==> config.mk <==
export PLATFORM = asap7
export DESIGN_NAME = gvt_reducer
export DESIGN_NICKNAME = d
export VERILOG_FILES = /design/src/rtl/gvt_reducer.sv
export SDC_FILE = /design/constraint.sdc
export NUM_CORES = 1
export LEC_CHECK = 0
export ABC_AREA = 1
export BUFFER_PORTS_ARGS = -buffer_cell BUFx2_ASAP7_75t_R
export CAP_MARGIN = 20
export CORE_AREA = 1 1 32.1 32.3
export CORNER = TC
export CTS_CLUSTER_DIAMETER = 5
export DETAILED_ROUTE_END_ITERATION = 10
export DIE_AREA = 0 0 33.1 33.3
export SYNTH_ARGS = -nofsm -noshare
export SYNTH_HDL_FRONTEND = slang
export SYNTH_SLANG_ARGS = --single-unit
==> constraint.sdc <==
# times in ps, capacitances in fF
create_clock -name clk -period 840 [get_ports clk]
set_input_delay 42 -clock clk [delete_from_list [all_inputs] [get_ports clk]]
set_output_delay 42 -clock clk [all_outputs]
set_load 3 [all_outputs]
==> src/rtl/gvt_reducer.sv <==
// gvt_reducer: periodic global-virtual-time reduction across tiles.
// Once per 2^LOG_GVT_PERIOD enabled cycles, the block reads each tile's LVT (ts, tb)
// live, one tile per cycle. It takes the minimum over the valid tiles and publishes
// that minimum as the new GVT. GVT never moves backwards; a smaller result sets a
// sticky error flag instead. The block also detects termination (consecutive all-idle rounds).
// Ports:
//   clk, rstn      clock, async active-low reset
//   gvt_en         enables the period counter and the reduction; low aborts a round
//   lvt_ts/lvt_tb  per-tile LVT, tile i at [i*W +: W]
//   lvt_valid      per-tile busy flag; idle tiles are excluded from the minimum
//   gvt_ts/gvt_tb  current GVT (gvt_tb held 0 when USE_TB=0)
//   gvt_valid      one-cycle pulse when a round publishes
//   gvt_inf        last published round saw no valid tile
//   monotonic_err  sticky: a round produced a value below the current GVT
//   done           DONE_ROUNDS consecutive all-idle rounds observed
module gvt_reducer #(
  parameter int unsigned N_TILES        = 14,
  parameter int unsigned TS_WIDTH       = 32,
  parameter int unsigned TB_WIDTH       = 32,
  parameter int unsigned LOG_GVT_PERIOD = 5,
  parameter int unsigned USE_TB         = 1,
  parameter int unsigned DONE_ROUNDS    = 2
) (
  input  logic                        clk,
  input  logic                        rstn,
  input  logic                        gvt_en,
  input  logic [N_TILES*TS_WIDTH-1:0] lvt_ts,
  input  logic [N_TILES*TB_WIDTH-1:0] lvt_tb,
  input  logic [N_TILES-1:0]          lvt_valid,
  output logic [TS_WIDTH-1:0]         gvt_ts,
  output logic [TB_WIDTH-1:0]         gvt_tb,
  output logic                        gvt_valid,
  output logic                        gvt_inf,
  output logic                        monotonic_err,
  output logic                        done
);

  localparam int unsigned IDX_W = (N_TILES > 1) ? $clog2(N_TILES) : 1;
  localparam int unsigned CNT_W = LOG_GVT_PERIOD;
  localparam int unsigned IDL_W = 4;
  localparam logic [IDX_W-1:0] LAST_IDX = IDX_W'(N_TILES - 1);
  localparam logic [IDL_W-1:0] DONE_TH  = IDL_W'(DONE_ROUNDS);

  // Parameter sanity: a round must finish before the counter comes round again.
  if ((N_TILES == 0) || (N_TILES > 64)) begin : g_chk_tiles
    $error("gvt_reducer: N_TILES must be in 1..64");
  end
  if ((N_TILES + 2) > (32'd1 << LOG_GVT_PERIOD)) begin : g_chk_period
    $error("gvt_reducer: N_TILES+2 must not exceed 2^LOG_GVT_PERIOD");
  end
  if ((DONE_ROUNDS == 0) || (DONE_ROUNDS > 15)) begin : g_chk_done
    $error("gvt_reducer: DONE_ROUNDS must be in 1..15");
  end

  typedef enum logic [1:0] {
    S_IDLE    = 2'd0,
    S_SCAN    = 2'd1,
    S_PUBLISH = 2'd2
  } state_t;

  state_t              r_state;
  logic [CNT_W-1:0]    r_cnt;
  logic [IDX_W-1:0]    r_idx;
  logic [TS_WIDTH-1:0] r_acc_ts;
  logic [TB_WIDTH-1:0] r_acc_tb;
  logic                r_any;
  logic [IDL_W-1:0]    r_idle_cnt;

  logic [TS_WIDTH-1:0] w_cur_ts;
  logic [TB_WIDTH-1:0] w_cur_tb;
  logic                w_cur_vld;
  logic                w_lt;
  logic                w_ge;
  logic [IDL_W-1:0]    w_idle_inc;

  // Live select of the tile addressed by the scan index.
  always_comb begin
    w_cur_ts  = '0;
    w_cur_tb  = '0;
    w_cur_vld = 1'b0;
    for (int unsigned i = 0; i < N_TILES; i++) begin
      if (r_idx == IDX_W'(i)) begin
        w_cur_ts  = lvt_ts[i*TS_WIDTH +: TS_WIDTH];
        w_cur_tb  = lvt_tb[i*TB_WIDTH +: TB_WIDTH];
        w_cur_vld = lvt_valid[i];
      end
    end
  end

  // Ordering: lexicographic (ts, tb), or ts alone when the tiebreaker is unused.
  if (USE_TB != 0) begin : g_tb
    assign w_lt = {w_cur_ts, w_cur_tb} < {r_acc_ts, r_acc_tb};
    assign w_ge = {r_acc_ts, r_acc_tb} >= {gvt_ts, gvt_tb};
  end else begin : g_no_tb
    logic w_unused_tb;
    assign w_unused_tb = ^{w_cur_tb, r_acc_tb};
    assign w_lt = w_cur_ts < r_acc_ts;
    assign w_ge = r_acc_ts >= gvt_ts;
  end

  // Saturating idle-round count.
  assign w_idle_inc = (r_idle_cnt == '1) ? r_idle_cnt : r_idle_cnt + IDL_W'(1);

  // Period counter, scan FSM and published results.
  always_ff @(posedge clk or negedge rstn) begin
    if (!rstn) begin
      r_state       <= S_IDLE;
      r_cnt         <= '0;
      r_idx         <= '0;
      r_acc_ts      <= '1;
      r_acc_tb      <= '1;
      r_any         <= 1'b0;
      r_idle_cnt    <= '0;
      gvt_ts        <= '0;
      gvt_tb        <= '0;
      gvt_valid     <= 1'b0;
      gvt_inf       <= 1'b0;
      monotonic_err <= 1'b0;
      done          <= 1'b0;
    end else begin
      gvt_valid <= 1'b0;

      if (gvt_en) begin
        r_cnt <= r_cnt + CNT_W'(1);
      end else begin
        // Disabling breaks any run of idle rounds.
        done       <= 1'b0;
        r_idle_cnt <= '0;
      end

      case (r_state)
        S_IDLE: begin
          if (gvt_en && (r_cnt == '1)) begin
            r_acc_ts <= '1;
            r_acc_tb <= '1;
            r_any    <= 1'b0;
            r_idx    <= '0;
            r_state  <= S_SCAN;
          end
        end

        S_SCAN: begin
          if (!gvt_en) begin
            r_state <= S_IDLE;
            r_cnt   <= '0;
          end else begin
            if (w_cur_vld && w_lt) begin
              r_acc_ts <= w_cur_ts;
              r_acc_tb <= w_cur_tb;
            end
            r_any <= r_any | w_cur_vld;
            if (r_idx == LAST_IDX) begin
              r_state <= S_PUBLISH;
            end else begin
              r_idx <= r_idx + IDX_W'(1);
            end
          end
        end

        S_PUBLISH: begin
          r_state <= S_IDLE;
          if (!gvt_en) begin
            r_cnt <= '0;
          end else begin
            gvt_valid <= 1'b1;
            if (r_any) begin
              gvt_inf    <= 1'b0;
              r_idle_cnt <= '0;
              done       <= 1'b0;
              if (w_ge) begin
                gvt_ts <= r_acc_ts;
                gvt_tb <= (USE_TB != 0) ? r_acc_tb : '0;
              end else begin
                monotonic_err <= 1'b1;
              end
            end else begin
              gvt_inf    <= 1'b1;
              r_idle_cnt <= w_idle_inc;
              if (w_idle_inc >= DONE_TH) begin
                done <= 1'b1;
              end
            end
          end
        end

        default: r_state <= S_IDLE;
      endcase
    end
  end

endmodule

---- Word-level counts from Yosys, hierarchy flattened ----
Index checks and enable logic that the tools add are counted.
operators by class
  shifts and indexed selects .............. 0
  divide/modulo/power cells ............... 0
  bitwise gates (word level) .............. 2
  equal/unequal tests ..................... 22
  magnitude comparators ................... 3
  reductions and logical operators ........ 13
  muxes and demuxes ....................... 76
  add/subtract/negate cells ............... 3
  $mul .................................... 0
operators with widths
  operator             count
  $mux 32              33
  $pmux 32 s2          2
  $ge 64x64->1         1
  $lt 64x64->1         1
  $mux 4               8
  $eq 4x4->1 const B   7
  $mux 1               24
  $eq 4x3->1 const B   4
  $reduce_and 4->1     4
  $mux 5               3
  $add 4x1->4 const B  2
  $eq 4x2->1 const B   2
  $ne 2x2->1 const B   4
  $pmux 4 s2           1
  $mux 2               3
  $add 5x1->5 const B  1
  $eq 5x5->1 const B   1
  $eq 4x1->1 const B   1
  $ge 4x2->1 const B   1
  $logic_not 4->1      1
  $pmux 2 s2           1
  $reduce_and 2->1     2
  $ne 3x3->1 const B   1
  $reduce_and 3->1     1
  other kinds (9)      10
storage, ports and cells
  RAM bits ................................ 0
  latch bits .............................. 0
  memory bits (read-only) ................. 0
  output and inout bits ................... 68
  flip-flop bits (word level) ............. 148
  memories kept ........................... 0
  input bits .............................. 913
  logic and storage cells ................. 132

---- Depth between registers and ports, before layout ----
Gate-level depths: netlist of run 1.
  word-level depth ........................ 20
  gate-level depth with buffers ........... 25

---- Worst setup path after synthesis of run 1 ----
OpenSTA, ideal clock, no wires.
  path type ............................... register to register
  start point ............................. reg r_idx[2]
  end point ............................... reg r_acc_tb[15]
  setup slack ............................. 308.6 ps
  required time ........................... 818.0 ps
  arrival time ............................ 509.4 ps
  clock period less this slack ............ 531.4 ps
  path buffers ............................ 4
  cell stages (with the launch flop) ...... 20
  cell sequence ........................... DFFASRHQNx1 BUFx6f INVx6 NAND2x2 NOR2x2 BUFx6f BUFx4f NAND2x1 AND4x1 NAND3x1 XOR2x2 NOR2x1 NAND2x1 NOR3x1 OAI21x1 AOI21x1 NOR2x2 BUFx6f OAI21x1 NAND2x2
between the ends
  cells in the longest elaborated chain, start to end .. 19
  elaborated cells between the ends (all ways) .. 63
  those cells by class .................... order compare (1); eq/ne (14); mux (45); reduce/logical (3)
ends and longest elaborated chain
  element                     RTL line  text
  from (decl)                 63        logic [IDX_W-1:0] r_idx;
  from (signal assigned)      155       r_idx <= r_idx + IDX_W'(1);
  $logic_not 4->1             82        if (r_idx == IDX_W'(i)) begin
  $mux 32 (14 in series)      82
  $lt 64x64->1                92        assign w_lt = {w_cur_ts, w_cur_tb} < {r_acc_ts, r_acc_tb};
  $logic_and 1x1->1           147       if (w_cur_vld && w_lt) begin
  $ne 2x2->1 (no line)        n/a
  $reduce_and 4->1 (no line)  n/a
  to (signal assigned)        149       r_acc_tb <= w_cur_tb;
  to (decl)                   65        logic [TB_WIDTH-1:0] r_acc_tb;
Several ways; a longest one is shown, not always the timed one. The select of a mux whose other input is x is not followed.
A chain may end at the register's enable or synchronous reset.

---- Worst setup path after layout of run 1 ----
  start point ............................. reg r_idx[0]
  end point ............................... reg r_acc_ts[25]
between the ends
  cells in the longest elaborated chain, start to end .. 19
  elaborated cells between the ends (all ways) .. 63
  those cells by class .................... order compare (1); eq/ne (14); mux (45); reduce/logical (3)
ends and longest elaborated chain
  element                     RTL line  text
  $logic_not 4->1             82
  $mux 32 (14 in series)      82
  $lt 64x64->1                92
  $logic_and 1x1->1           147
  $ne 2x2->1 (no line)        n/a
  $reduce_and 4->1 (no line)  n/a
  to (signal assigned)        148       r_acc_ts <= w_cur_ts;
  to (decl)                   64        logic [TS_WIDTH-1:0] r_acc_ts;
Several ways; a longest one is shown, not always the timed one. The select of a mux whose other input is x is not followed.

==> flow_metrics.py, run 1 <==
metrics = {
    "layout": {
        "stdcell_count": 4281,
        "final_layout_size_suffix_gt1_share_pct": 33.1,
        "num_antenna_cells": 0,
        "nNetsFinal": 4893,
        "area_delta_synth_final_pct": 24.1,
        "n_fill_cell": 5497,
        "utilization_pct": 43.9,
        "final_area_um2": 423,
    },
    "route": {
        "drtIter0Drc": 564,
        "via_per_inst": 7.93,
        "route.detailed.drc": 0,
        "wire_per_inst_um": 4.19,
        "wl_m4_um": 3620,
        "top_layer_used": "M7",
        "drtPass1Iterations": 6,
        "wl_m3_um": 6920,
        "vias": 33963,
        "ant_nets": 0,
        "routed_wl_um": 17900,
        "m2_length_um": 5910,
    },
    "critical_path": {
        "worstPathCellList": "INVx2, NAND2x2, NOR2x1, BUFx6f, AOI22x1, NAND3x1, NOR2x1, NAND3x1, INVx1, NOR2x1, NAND2x1, NOR2x2, INVx1, NOR2x1, NAND3x1, AOI21x1, NOR2x2, BUFx6f, OAI21x1, NAND2x2",
        "worst-path-max-fanout": 64,
        "slowest_stage": "DFFASRHQNx1",
        "reg2reg_slack_ps": 57,
        "reg2reg_from": "r_idx[0]",
        "worstSetupEndpointType": "register",
        "r2r-end": "r_acc_ts[25]",
        "slowest_delay_ps": 87,
        "path_depth": 20,
        "cp-startpoint": "r_idx[0]",
        "critPathKind": "reg2reg",
        "cp-endpoint": "r_acc_ts[25]",
        "required_ps": 901,
        "critPathTopFamily": "simple AND/OR/NAND/NOR gates",
        "critPathBufInv": 5,
        "start_kind": "register",
        "arrival_ps": 843,
        "critPathMostFrequentCell": "NOR2x1",
        "reg2regPathDepth": 20,
    },
    "yosys": {
        "yosysSeqAreaShare_pct": 16.5,
        "synthTopCellsByArea": "DFFASRHQNx1 16%, NAND2x1 14%, OAI21x1 9.7%",
        "syn_inst": 2945,
        "yosysMostFrequentCell": "NAND2x1",
        "synthTopCellsByCount": "548 x NAND2x1, 414 x INVx1, 283 x OAI21x1",
        "syn_area_um2": 341,
        "yosysTopAreaCell": "DFFASRHQNx1",
        "ys_warn_count": 1,
        "avgSynthCellArea_um2": 0.116,
        "synth-seq-cells": 148,
        "netlist-cell-type-count": 46,
        "synth_flop_cell": "DFFASRHQNx1",
        "async_flop_share_pct": 100,
        "yosys.area.top_type_share_pct": 16.5,
    },
    "clock_tree": {
        "clkSinkCount": 148,
        "cts_setup_buffers": 0,
        "cts_root_buffer": "BUFx8",
        "clk_path_buf_depth": 2,
        "clk_latency_ps": 85,
        "htreeDepth": 4,
        "ctsResizeCount": 0,
        "clk_pin_slew_ps": 14,
        "cts_made_buffers": 17,
        "cts_tree": "built",
    },
    "global_routing": {
        "grt_max_degree": 94,
        "grt_first_pass_wirelength_um": 23300,
        "grt_overflow_total": 0,
        "grt_util_all_layers_pct": 18.9,
        "grt_pass1_vias": 29455,
    },
    "power": {
        "leakage_nw": 350,
        "sw_frac_of_total_pct": 57.8,
        "p_int_mw": 1.19,
        "vdd_ir_drop_max_mv": 3.05,
        "seqPwrFrac_pct": 12.5,
        "p_per_area_nw_per_um2": 6670,
        "clockPowerShare_pct": 9.5,
        "p_comb_share_pct": 78.0,
        "p_sw_mw": 1.63,
    },
    "placement": {
        "place_area_um2": 416,
        "placedCellCount": 4246,
        "gp_congestion": 0.700,
        "hpwl_um": 15400,
        "portBuffers": 980,
    },
    "timing": {
        "slew_violations": 0,
        "hold_viol": 0,
        "timing.hold.ws_ps": 9.78,
        "period_share_pct": 93.2,
        "fin_crit_ps": 783,
        "worst_pin_slew_ps": 286,
        "relSlewSlack_pct": 10.7,
        "rsz0062_at_grt": "no",
        "clock_skew_ps": 7.95,
        "final.setup.tns_ps": 0,
        "finalSetupViolations": 0,
        "fmax_mhz": 1280,
    },
    "hold_path": {
        "hp-class": "in2reg",
    },
    "floorplan": {
        "die-area_um2": 1100,
        "start_util_pct": 35.4,
        "die_width_um": 33.1,
        "core_um2": 964,
        "ios": 981,
        "fp-row-count": 115,
        "die_h_um": 33.3,
    },
    "run": {
        "timing.max_cap.violations": 0,
    },
    "status": {
        "status": "finished, final reports clean",
    },
}
area by class of cell:
class / instances / area [um2] / share of cell area, %
multi-input cells: 2190 / 247 / 58.5
repair buffers: 1050 / 78.7 / 18.6
flip-flops and latches: 148 / 56.1 / 13.3
inverters: 425 / 18.9 / 4.47
well taps: 288 / 8.40 / 1.98
tie cells: 148 / 6.47 / 1.53
clock buffers: 23 / 6.34 / 1.50
clock inverters: 9 / 0.802 / 0.189
metal layers:
layer	up-vias	GRT usage (%)
M1	11683	-
M7	-	0
M5	10	8.74
M2	18197	38.9
M4	759	16.0
M3	3306	30.7
M6	8	0.250
power groups by stage:
stage	clock network, mW	registers [mW]	logic [mW]
final	0.268	0.353	2.20
after global routing	0.277	0.355	2.28
after CTS	0.269	0.349	2.18
after detailed placement	0	0.352	2.17
after global placement	0	0.351	2.16
after floorplan	0	0.297	1.87
logic make-up (layout without fill, tap and decap cells):
family,count (synthesis),in the layout,share of synthesized area [%]
fa+ha+maj,6,6,0.231
buf+inv,606,1507,11.0
compound gates,693,693,25.3
xor+xnor,46,46,2.16
other cells,1,148,0.0128
simple gates,1445,1445,44.9
flops,148,148,16.5
sequential cells by signal, summed over array words and instances, names as in the netlist:
register,count
done,1
gvt_inf,1
gvt_tb,32
gvt_ts,32
gvt_valid,1
monotonic_err,1
r_acc_tb,32
r_acc_ts,32
r_any,1
r_cnt,5
r_idle_cnt,4
r_idx,4
r_state,2
layout by cell type (no fill, tap or decap), types with 56 or more instances in the layout:
cell type	instances
NOR2x1	259
OAI21x1	283
INVx1	412
AO22x1	56
NAND2x1	548
NAND3x1	195
BUFx2	983
AOI22x1	140
DFFASRHQNx1	148
TIEHIx1	148
AND3x1	137
NOR3x1	89
NAND2x2	78
OR3x1	60
AOI21x1	68
how the worst min path moves through the flow:
stage / from / end / slack [ps] / cells after the start
final: gvt_en / r_idx[3] / 10 / 2
after global routing: gvt_en / r_idx[3] / 4 / 2
after CTS: gvt_en / r_idx[3] / 1 / 2
after detailed placement: r_acc_tb[16] / gvt_tb[16] / 61 / 1
after global placement: r_acc_tb[16] / gvt_tb[16] / 61 / 1
after floorplan: rstn / r_acc_tb[0] / 15 / 0
timing repair:
action	CTS	global route
hold buffers	3	0
endpoints found under the setup margin	0	0
endpoints found under the hold margin	27	0
metrics by stage:
step | total power [mW] | setup slack, ps
final | 2.82 | 57.4
after global routing | 2.91 | 44.0
after CTS | 2.79 | 73.3
after detailed placement | 2.52 | 72.7
after global placement | 2.51 | 79.6
after floorplan | 2.17 | 309
Power figures use the tool's default switching activity.
==> run 2: changes to the inputs <==
Clock period 840 ps to 1012 ps, I/O delays scaled along.
==> flow_metrics.py, run 2 (synthesized netlist as in run 1, its figures left out) <==
metrics = {
    "status": {
        "status": "finished, final reports clean",
    },
    "critical_path": {
        "slowest_delay_ps": 95,
        "critPathBufInv": 5,
        "start_kind": "register",
        "critPathTopFamily": "simple AND/OR/NAND/NOR gates",
        "worstSetupEndpointType": "register",
        "worstPathCellList": "NAND2x1, BUFx3, NOR2x1, BUFx6f, INVx2, OAI21x1, NOR2x1, NAND2x1, XOR2x2, NAND2x1, NOR2x1, NAND2x1, NOR2x1, INVx2, NOR2x1, OAI21x1, AOI21x1, BUFx3, NAND2x1, NAND2x2",
        "worst-path-max-fanout": 41,
        "arrival_ps": 908,
        "critPathKind": "reg2reg",
        "slowest_stage": "DFFASRHQNx1",
        "required_ps": 1073,
    },
    "layout": {
        "layout_commonest_cell": "BUFx2",
        "final_cell_mix": "983 x BUFx2, 548 x NAND2x1, 412 x INVx1",
        "num_antenna_cells": 0,
        "multiInputGateArea_um2": 247,
        "n_fill_cell": 5503,
        "nNetsFinal": 4881,
        "final_layout_size_suffix_gt1_share_pct": 32.9,
        "seqCellArea_um2": 56.1,
        "area_delta_synth_final_pct": 23.6,
    },
    "floorplan": {
        "ios": 981,
        "start_util_pct": 35.4,
        "die_h_um": 33.3,
        "die_width_um": 33.1,
        "fp-row-count": 115,
        "core_um2": 964,
        "die-area_um2": 1100,
    },
    "hold_path": {
        "hp-class": "in2reg",
    },
    "route": {
        "drtPass1Iterations": 4,
        "wire_per_inst_um": 4.25,
        "drtIter0Drc": 473,
        "ant_nets": 0,
        "route.detailed.drc": 0,
        "vias": 34227,
        "routed_wl_um": 18100,
        "via_per_inst": 8.02,
    },
    "timing": {
        "fin_crit_ps": 847,
        "setup_ws_ps": 165,
        "final.setup.tns_ps": 0,
        "relSlewSlack_pct": 18.7,
        "hold_viol": 0,
        "worst_pin_slew_ps": 260,
        "clock_skew_ps": 8.12,
        "fmax_mhz": 1180,
        "rsz0062_at_grt": "no",
        "period_share_pct": 83.7,
        "slew_violations": 0,
        "finalSetupViolations": 0,
    },
    "power": {
        "vdd_ir_drop_max_mv": 3.06,
        "total_power_mw": 2.34,
        "p_per_area_nw_per_um2": 5560,
        "leakage_nw": 345,
    },
    "global_routing": {
        "grt_first_pass_wirelength_um": 23500,
        "grt_util_all_layers_pct": 19.0,
        "grt_overflow_total": 0,
        "grt_max_degree": 55,
        "grt_pass1_vias": 29335,
    },
    "placement": {
        "dp_slack_ps": 204,
        "hpwl_um": 15500,
        "gp_congestion": 0.700,
        "portBuffers": 980,
    },
    "clock_tree": {
        "cts_root_buffer": "BUFx8",
        "clk_latency_ps": 84,
        "clk_pin_slew_ps": 15,
        "htreeDepth": 4,
        "cts_tree": "built",
        "clkSinkCount": 148,
        "cts_made_buffers": 17,
        "clk_path_buf_depth": 2,
    },
    "run": {
        "timing.max_cap.violations": 0,
    },
}
==> run 2: cell types whose count changed in the layout (fill, tap and decap cells not counted), sizes merged <==
cell,change
BUF,-12
==> run 2: repair_timing <==
action / 4_1_cts / 5_1_grt
setup buffers: 0 / 0
hold buffers: 3 / 0
resized for setup: 0 / 0
hold endpoints to repair: 26 / 0
==> run 2: final timing paths <==
path	from	end	slack, ps	cells past startpoint
setup / recovery	r_idx[1]	r_acc_ts[16]	165	20
hold / removal	gvt_en	r_idx[3]	17	2
setup reg to reg	r_idx[1]	r_acc_ts[16]	165	20
hold reg to reg	r_acc_ts[26]	gvt_ts[26]	57	1
max in group asynchronous	rstn	r_acc_ts[20]	782	4
min in group asynchronous	rstn	gvt_tb[13]	23	3
==> run 2: metrics by stage <==
stage | hold WS [ps] | cells | area, um2 | util, %
global placement | 61.3 | 4233 | 414 | 42.9
global route | 11.7 | 4269 | 421 | 43.7
CTS | 10.9 | 4269 | 421 | 43.7
detailed placement | 62.0 | 4234 | 414 | 42.9
floorplan | 23.9 | 3092 | 347 | -
finish | 17.0 | 4269 | 421 | 43.7
==> run 2: area by class of cell <==
type / instances / area share (%)
tie cells: 148 / 1.54
repair buffers: 1038 / 18.3
well taps: 288 / 1.99
clock buffers: 23 / 1.50
inverters: 425 / 4.49
clock inverters: 9 / 0.194
flip-flops and latches: 148 / 13.3
multi-input cells: 2190 / 58.7
==> run 2: routing by layer <==
layer	vias up	GRT usage, %	wire, um
M1	11659	-	-
M2	18377	39.4	5980
M3	3425	31.6	7150
M4	754	15.3	3590
M5	12	8.74	1410
M6	0	0	0
M7	-	0	0
==> run 2: power by group <==
part           leakage [nW]  switching (mW)  total [mW]  internal [mW]
registers              23.2          0.0959       0.295          0.199
logic                   311            1.17        1.83          0.654
clock network          10.8          0.0870       0.222          0.135
total                   345            1.36        2.34          0.988
==> run 2: worst reg2reg max path: stages (launching register included) <==
cell         delay [ps]
DFFASRHQNx1          95
NAND2x1              93
BUFx3                61
NOR2x1               24
BUFx6f               36
INVx2               123
OAI21x1              23
NOR2x1               16
NAND2x1              22
XOR2x2               41
NAND2x1              13
NOR2x1               16
NAND2x1              13
NOR2x1               27
INVx2                16
NOR2x1               16
OAI21x1              13
AOI21x1              15
BUFx3                92
NAND2x1              51
NAND2x2              17
==> run 3: changes to the inputs <==
Clock period 1012 ps to 745 ps, I/O delays scaled along.
==> flow_metrics.py, run 3 (synthesized netlist as in run 1, its figures left out) <==
metrics = {
    "status": {
        "status": "finished, final reports clean",
    },
    "clock_tree": {
        "cts_made_buffers": 17,
        "clk_path_buf_depth": 2,
        "clkSinkCount": 148,
        "htreeDepth": 4,
        "clk_pin_slew_ps": 14,
        "clk_latency_ps": 84,
        "cts_tree": "built",
        "cts_root_buffer": "BUFx8",
    },
    "global_routing": {
        "grt_pass1_vias": 29412,
        "grt_first_pass_wirelength_um": 23200,
        "grt_overflow_total": 0,
        "grt_util_all_layers_pct": 18.8,
        "grt_max_degree": 66,
    },
    "power": {
        "sw_frac_of_total_pct": 57.3,
        "leakage_nw": 352,
        "p_comb_share_pct": 78.0,
        "p_sw_mw": 1.82,
        "clockPowerShare_pct": 9.5,
        "p_int_mw": 1.36,
        "p_per_area_nw_per_um2": 7500,
        "seqPwrFrac_pct": 12.5,
        "vdd_ir_drop_max_mv": 3.31,
    },
    "timing": {
        "slew_violations": 0,
        "fin_crit_ps": 715,
        "period_share_pct": 95.9,
        "finalSetupViolations": 0,
        "hold_viol": 0,
        "worst_pin_slew_ps": 235,
        "relSlewSlack_pct": 26.6,
        "fmax_mhz": 1400,
        "clock_skew_ps": 8.10,
        "final.setup.tns_ps": 0,
        "rsz0062_at_grt": "no",
    },
    "critical_path": {
        "r2r-end": "r_acc_ts[16]",
        "arrival_ps": 775,
        "required_ps": 805,
        "worst-path-max-fanout": 34,
        "reg2regPathDepth": 19,
        "start_kind": "register",
        "reg2reg_from": "r_idx[1]",
        "worstSetupEndpointType": "register",
        "critPathKind": "reg2reg",
        "reg2reg_slack_ps": 30,
    },
    "floorplan": {
        "die-area_um2": 1100,
        "ios": 981,
        "core_um2": 964,
        "fp-row-count": 115,
        "die_h_um": 33.3,
        "start_util_pct": 35.4,
        "die_width_um": 33.1,
    },
    "route": {
        "routed_wl_um": 17900,
        "route.detailed.drc": 0,
        "drtIter0Drc": 605,
        "wire_per_inst_um": 4.17,
        "ant_nets": 0,
        "drtPass1Iterations": 4,
        "via_per_inst": 7.95,
        "vias": 34118,
    },
    "placement": {
        "hpwl_um": 15500,
        "gp_congestion": 0.688,
        "placedCellCount": 4256,
        "portBuffers": 980,
    },
    "layout": {
        "num_antenna_cells": 0,
        "layout_commonest_cell": "BUFx2",
        "area_delta_synth_final_pct": 24.4,
        "final_cell_mix": "984 x BUFx2, 548 x NAND2x1, 412 x INVx1",
        "nNetsFinal": 4903,
        "stdcell_count": 4291,
        "final_layout_size_suffix_gt1_share_pct": 33.2,
    },
    "hold_path": {
        "hold_start": "gvt_en",
        "hp-class": "in2reg",
        "whs_path_depth": 3,
        "holdPathEnd": "r_cnt[0]",
    },
    "run": {
        "timing.max_cap.violations": 0,
    },
}
-- run 3: critical path, cell delays in order (launching register included) --
cell,delay [ps]
DFFASRHQNx1,94
INVx3,26
NAND2x2,48
NOR2x2,58
BUFx6f,40
AO22x1,44
AOI211x1,19
NAND2x1,24
XOR2x2,42
NAND2x1,15
NOR2x1,24
NAND2x1,16
NOR2x1,28
INVx2,16
NOR2x1,16
OAI21x1,13
AOI21x1,20
BUFx6f,50
NAND2x1,29
NAND2x2,15
-- run 3: cell type report --
cell class,instances,area [um2]
Fill cell,5509,540
Multi-Input combinational cell,2190,247
Timing Repair Buffer,1060,79.8
Sequential cell,148,56.1
Inverter,425,18.9
Tap cell,288,8.40
Clock buffer,26,6.74
Tie cell,148,6.47
Clock inverter,6,0.467
-- run 3: repair_timing --
| action | CTS | global route |
|---|---|---|
| hold endpoints to repair | 27 | 0 |
| gates resized for setup | 0 | 0 |
| setup buffers | 0 | 0 |
| setup endpoints to repair | 0 | 0 |
| hold buffers | 3 | 0 |
-- run 3: power by group through the flow --
stage / sequential, mW / clock (mW) / combinational (mW)
2_1_floorplan: 0.335 / 0 / 2.11
3_3_place_gp: 0.396 / 0 / 2.43
3_5_place_dp: 0.397 / 0 / 2.45
4_1_cts: 0.393 / 0.304 / 2.45
5_1_grt: 0.401 / 0.312 / 2.56
6_report: 0.398 / 0.302 / 2.48
-- run 3: worst max-delay path by stage --
stage	cells past startpoint	start	endpoint	slack (ps)
after global placement	19	r_idx[1]	r_acc_ts[16]	52
after CTS	19	r_idx[1]	r_acc_ts[16]	49
final	19	r_idx[1]	r_acc_ts[16]	30
after global routing	19	r_idx[1]	r_acc_ts[16]	15
after detailed placement	19	r_idx[1]	r_acc_ts[11]	47
after floorplan	19	r_idx[2]	r_acc_tb[15]	214
-- run 3: per-stage QoR --
step / util [%] / hold WS [ps] / setup WS (ps) / cell area [um2] / total power [mW]
global placement: 43.2 / 58.9 / 51.6 / 417 / 2.83
finish: 44.0 / 9.02 / 30.5 / 424 / 3.18
global route: 44.0 / 2.54 / 15.0 / 424 / 3.27
CTS: 44.0 / 1.12 / 48.5 / 424 / 3.15
detailed placement: 43.2 / 59.7 / 47.1 / 417 / 2.84
floorplan: - / 10.6 / 214 / 347 / 2.44
-- run 3: metal layers --
metal / wire length (um) / GRT usage (%) / up-vias
M3: 6910 / 30.5 / 3266
M5: 1510 / 9.35 / 8
M2: 5980 / 39.0 / 18364
M4: 3480 / 15.4 / 777
M7: 0 / 0 / -
M1: - / - / 11703
M6: 5 / 0 / 0
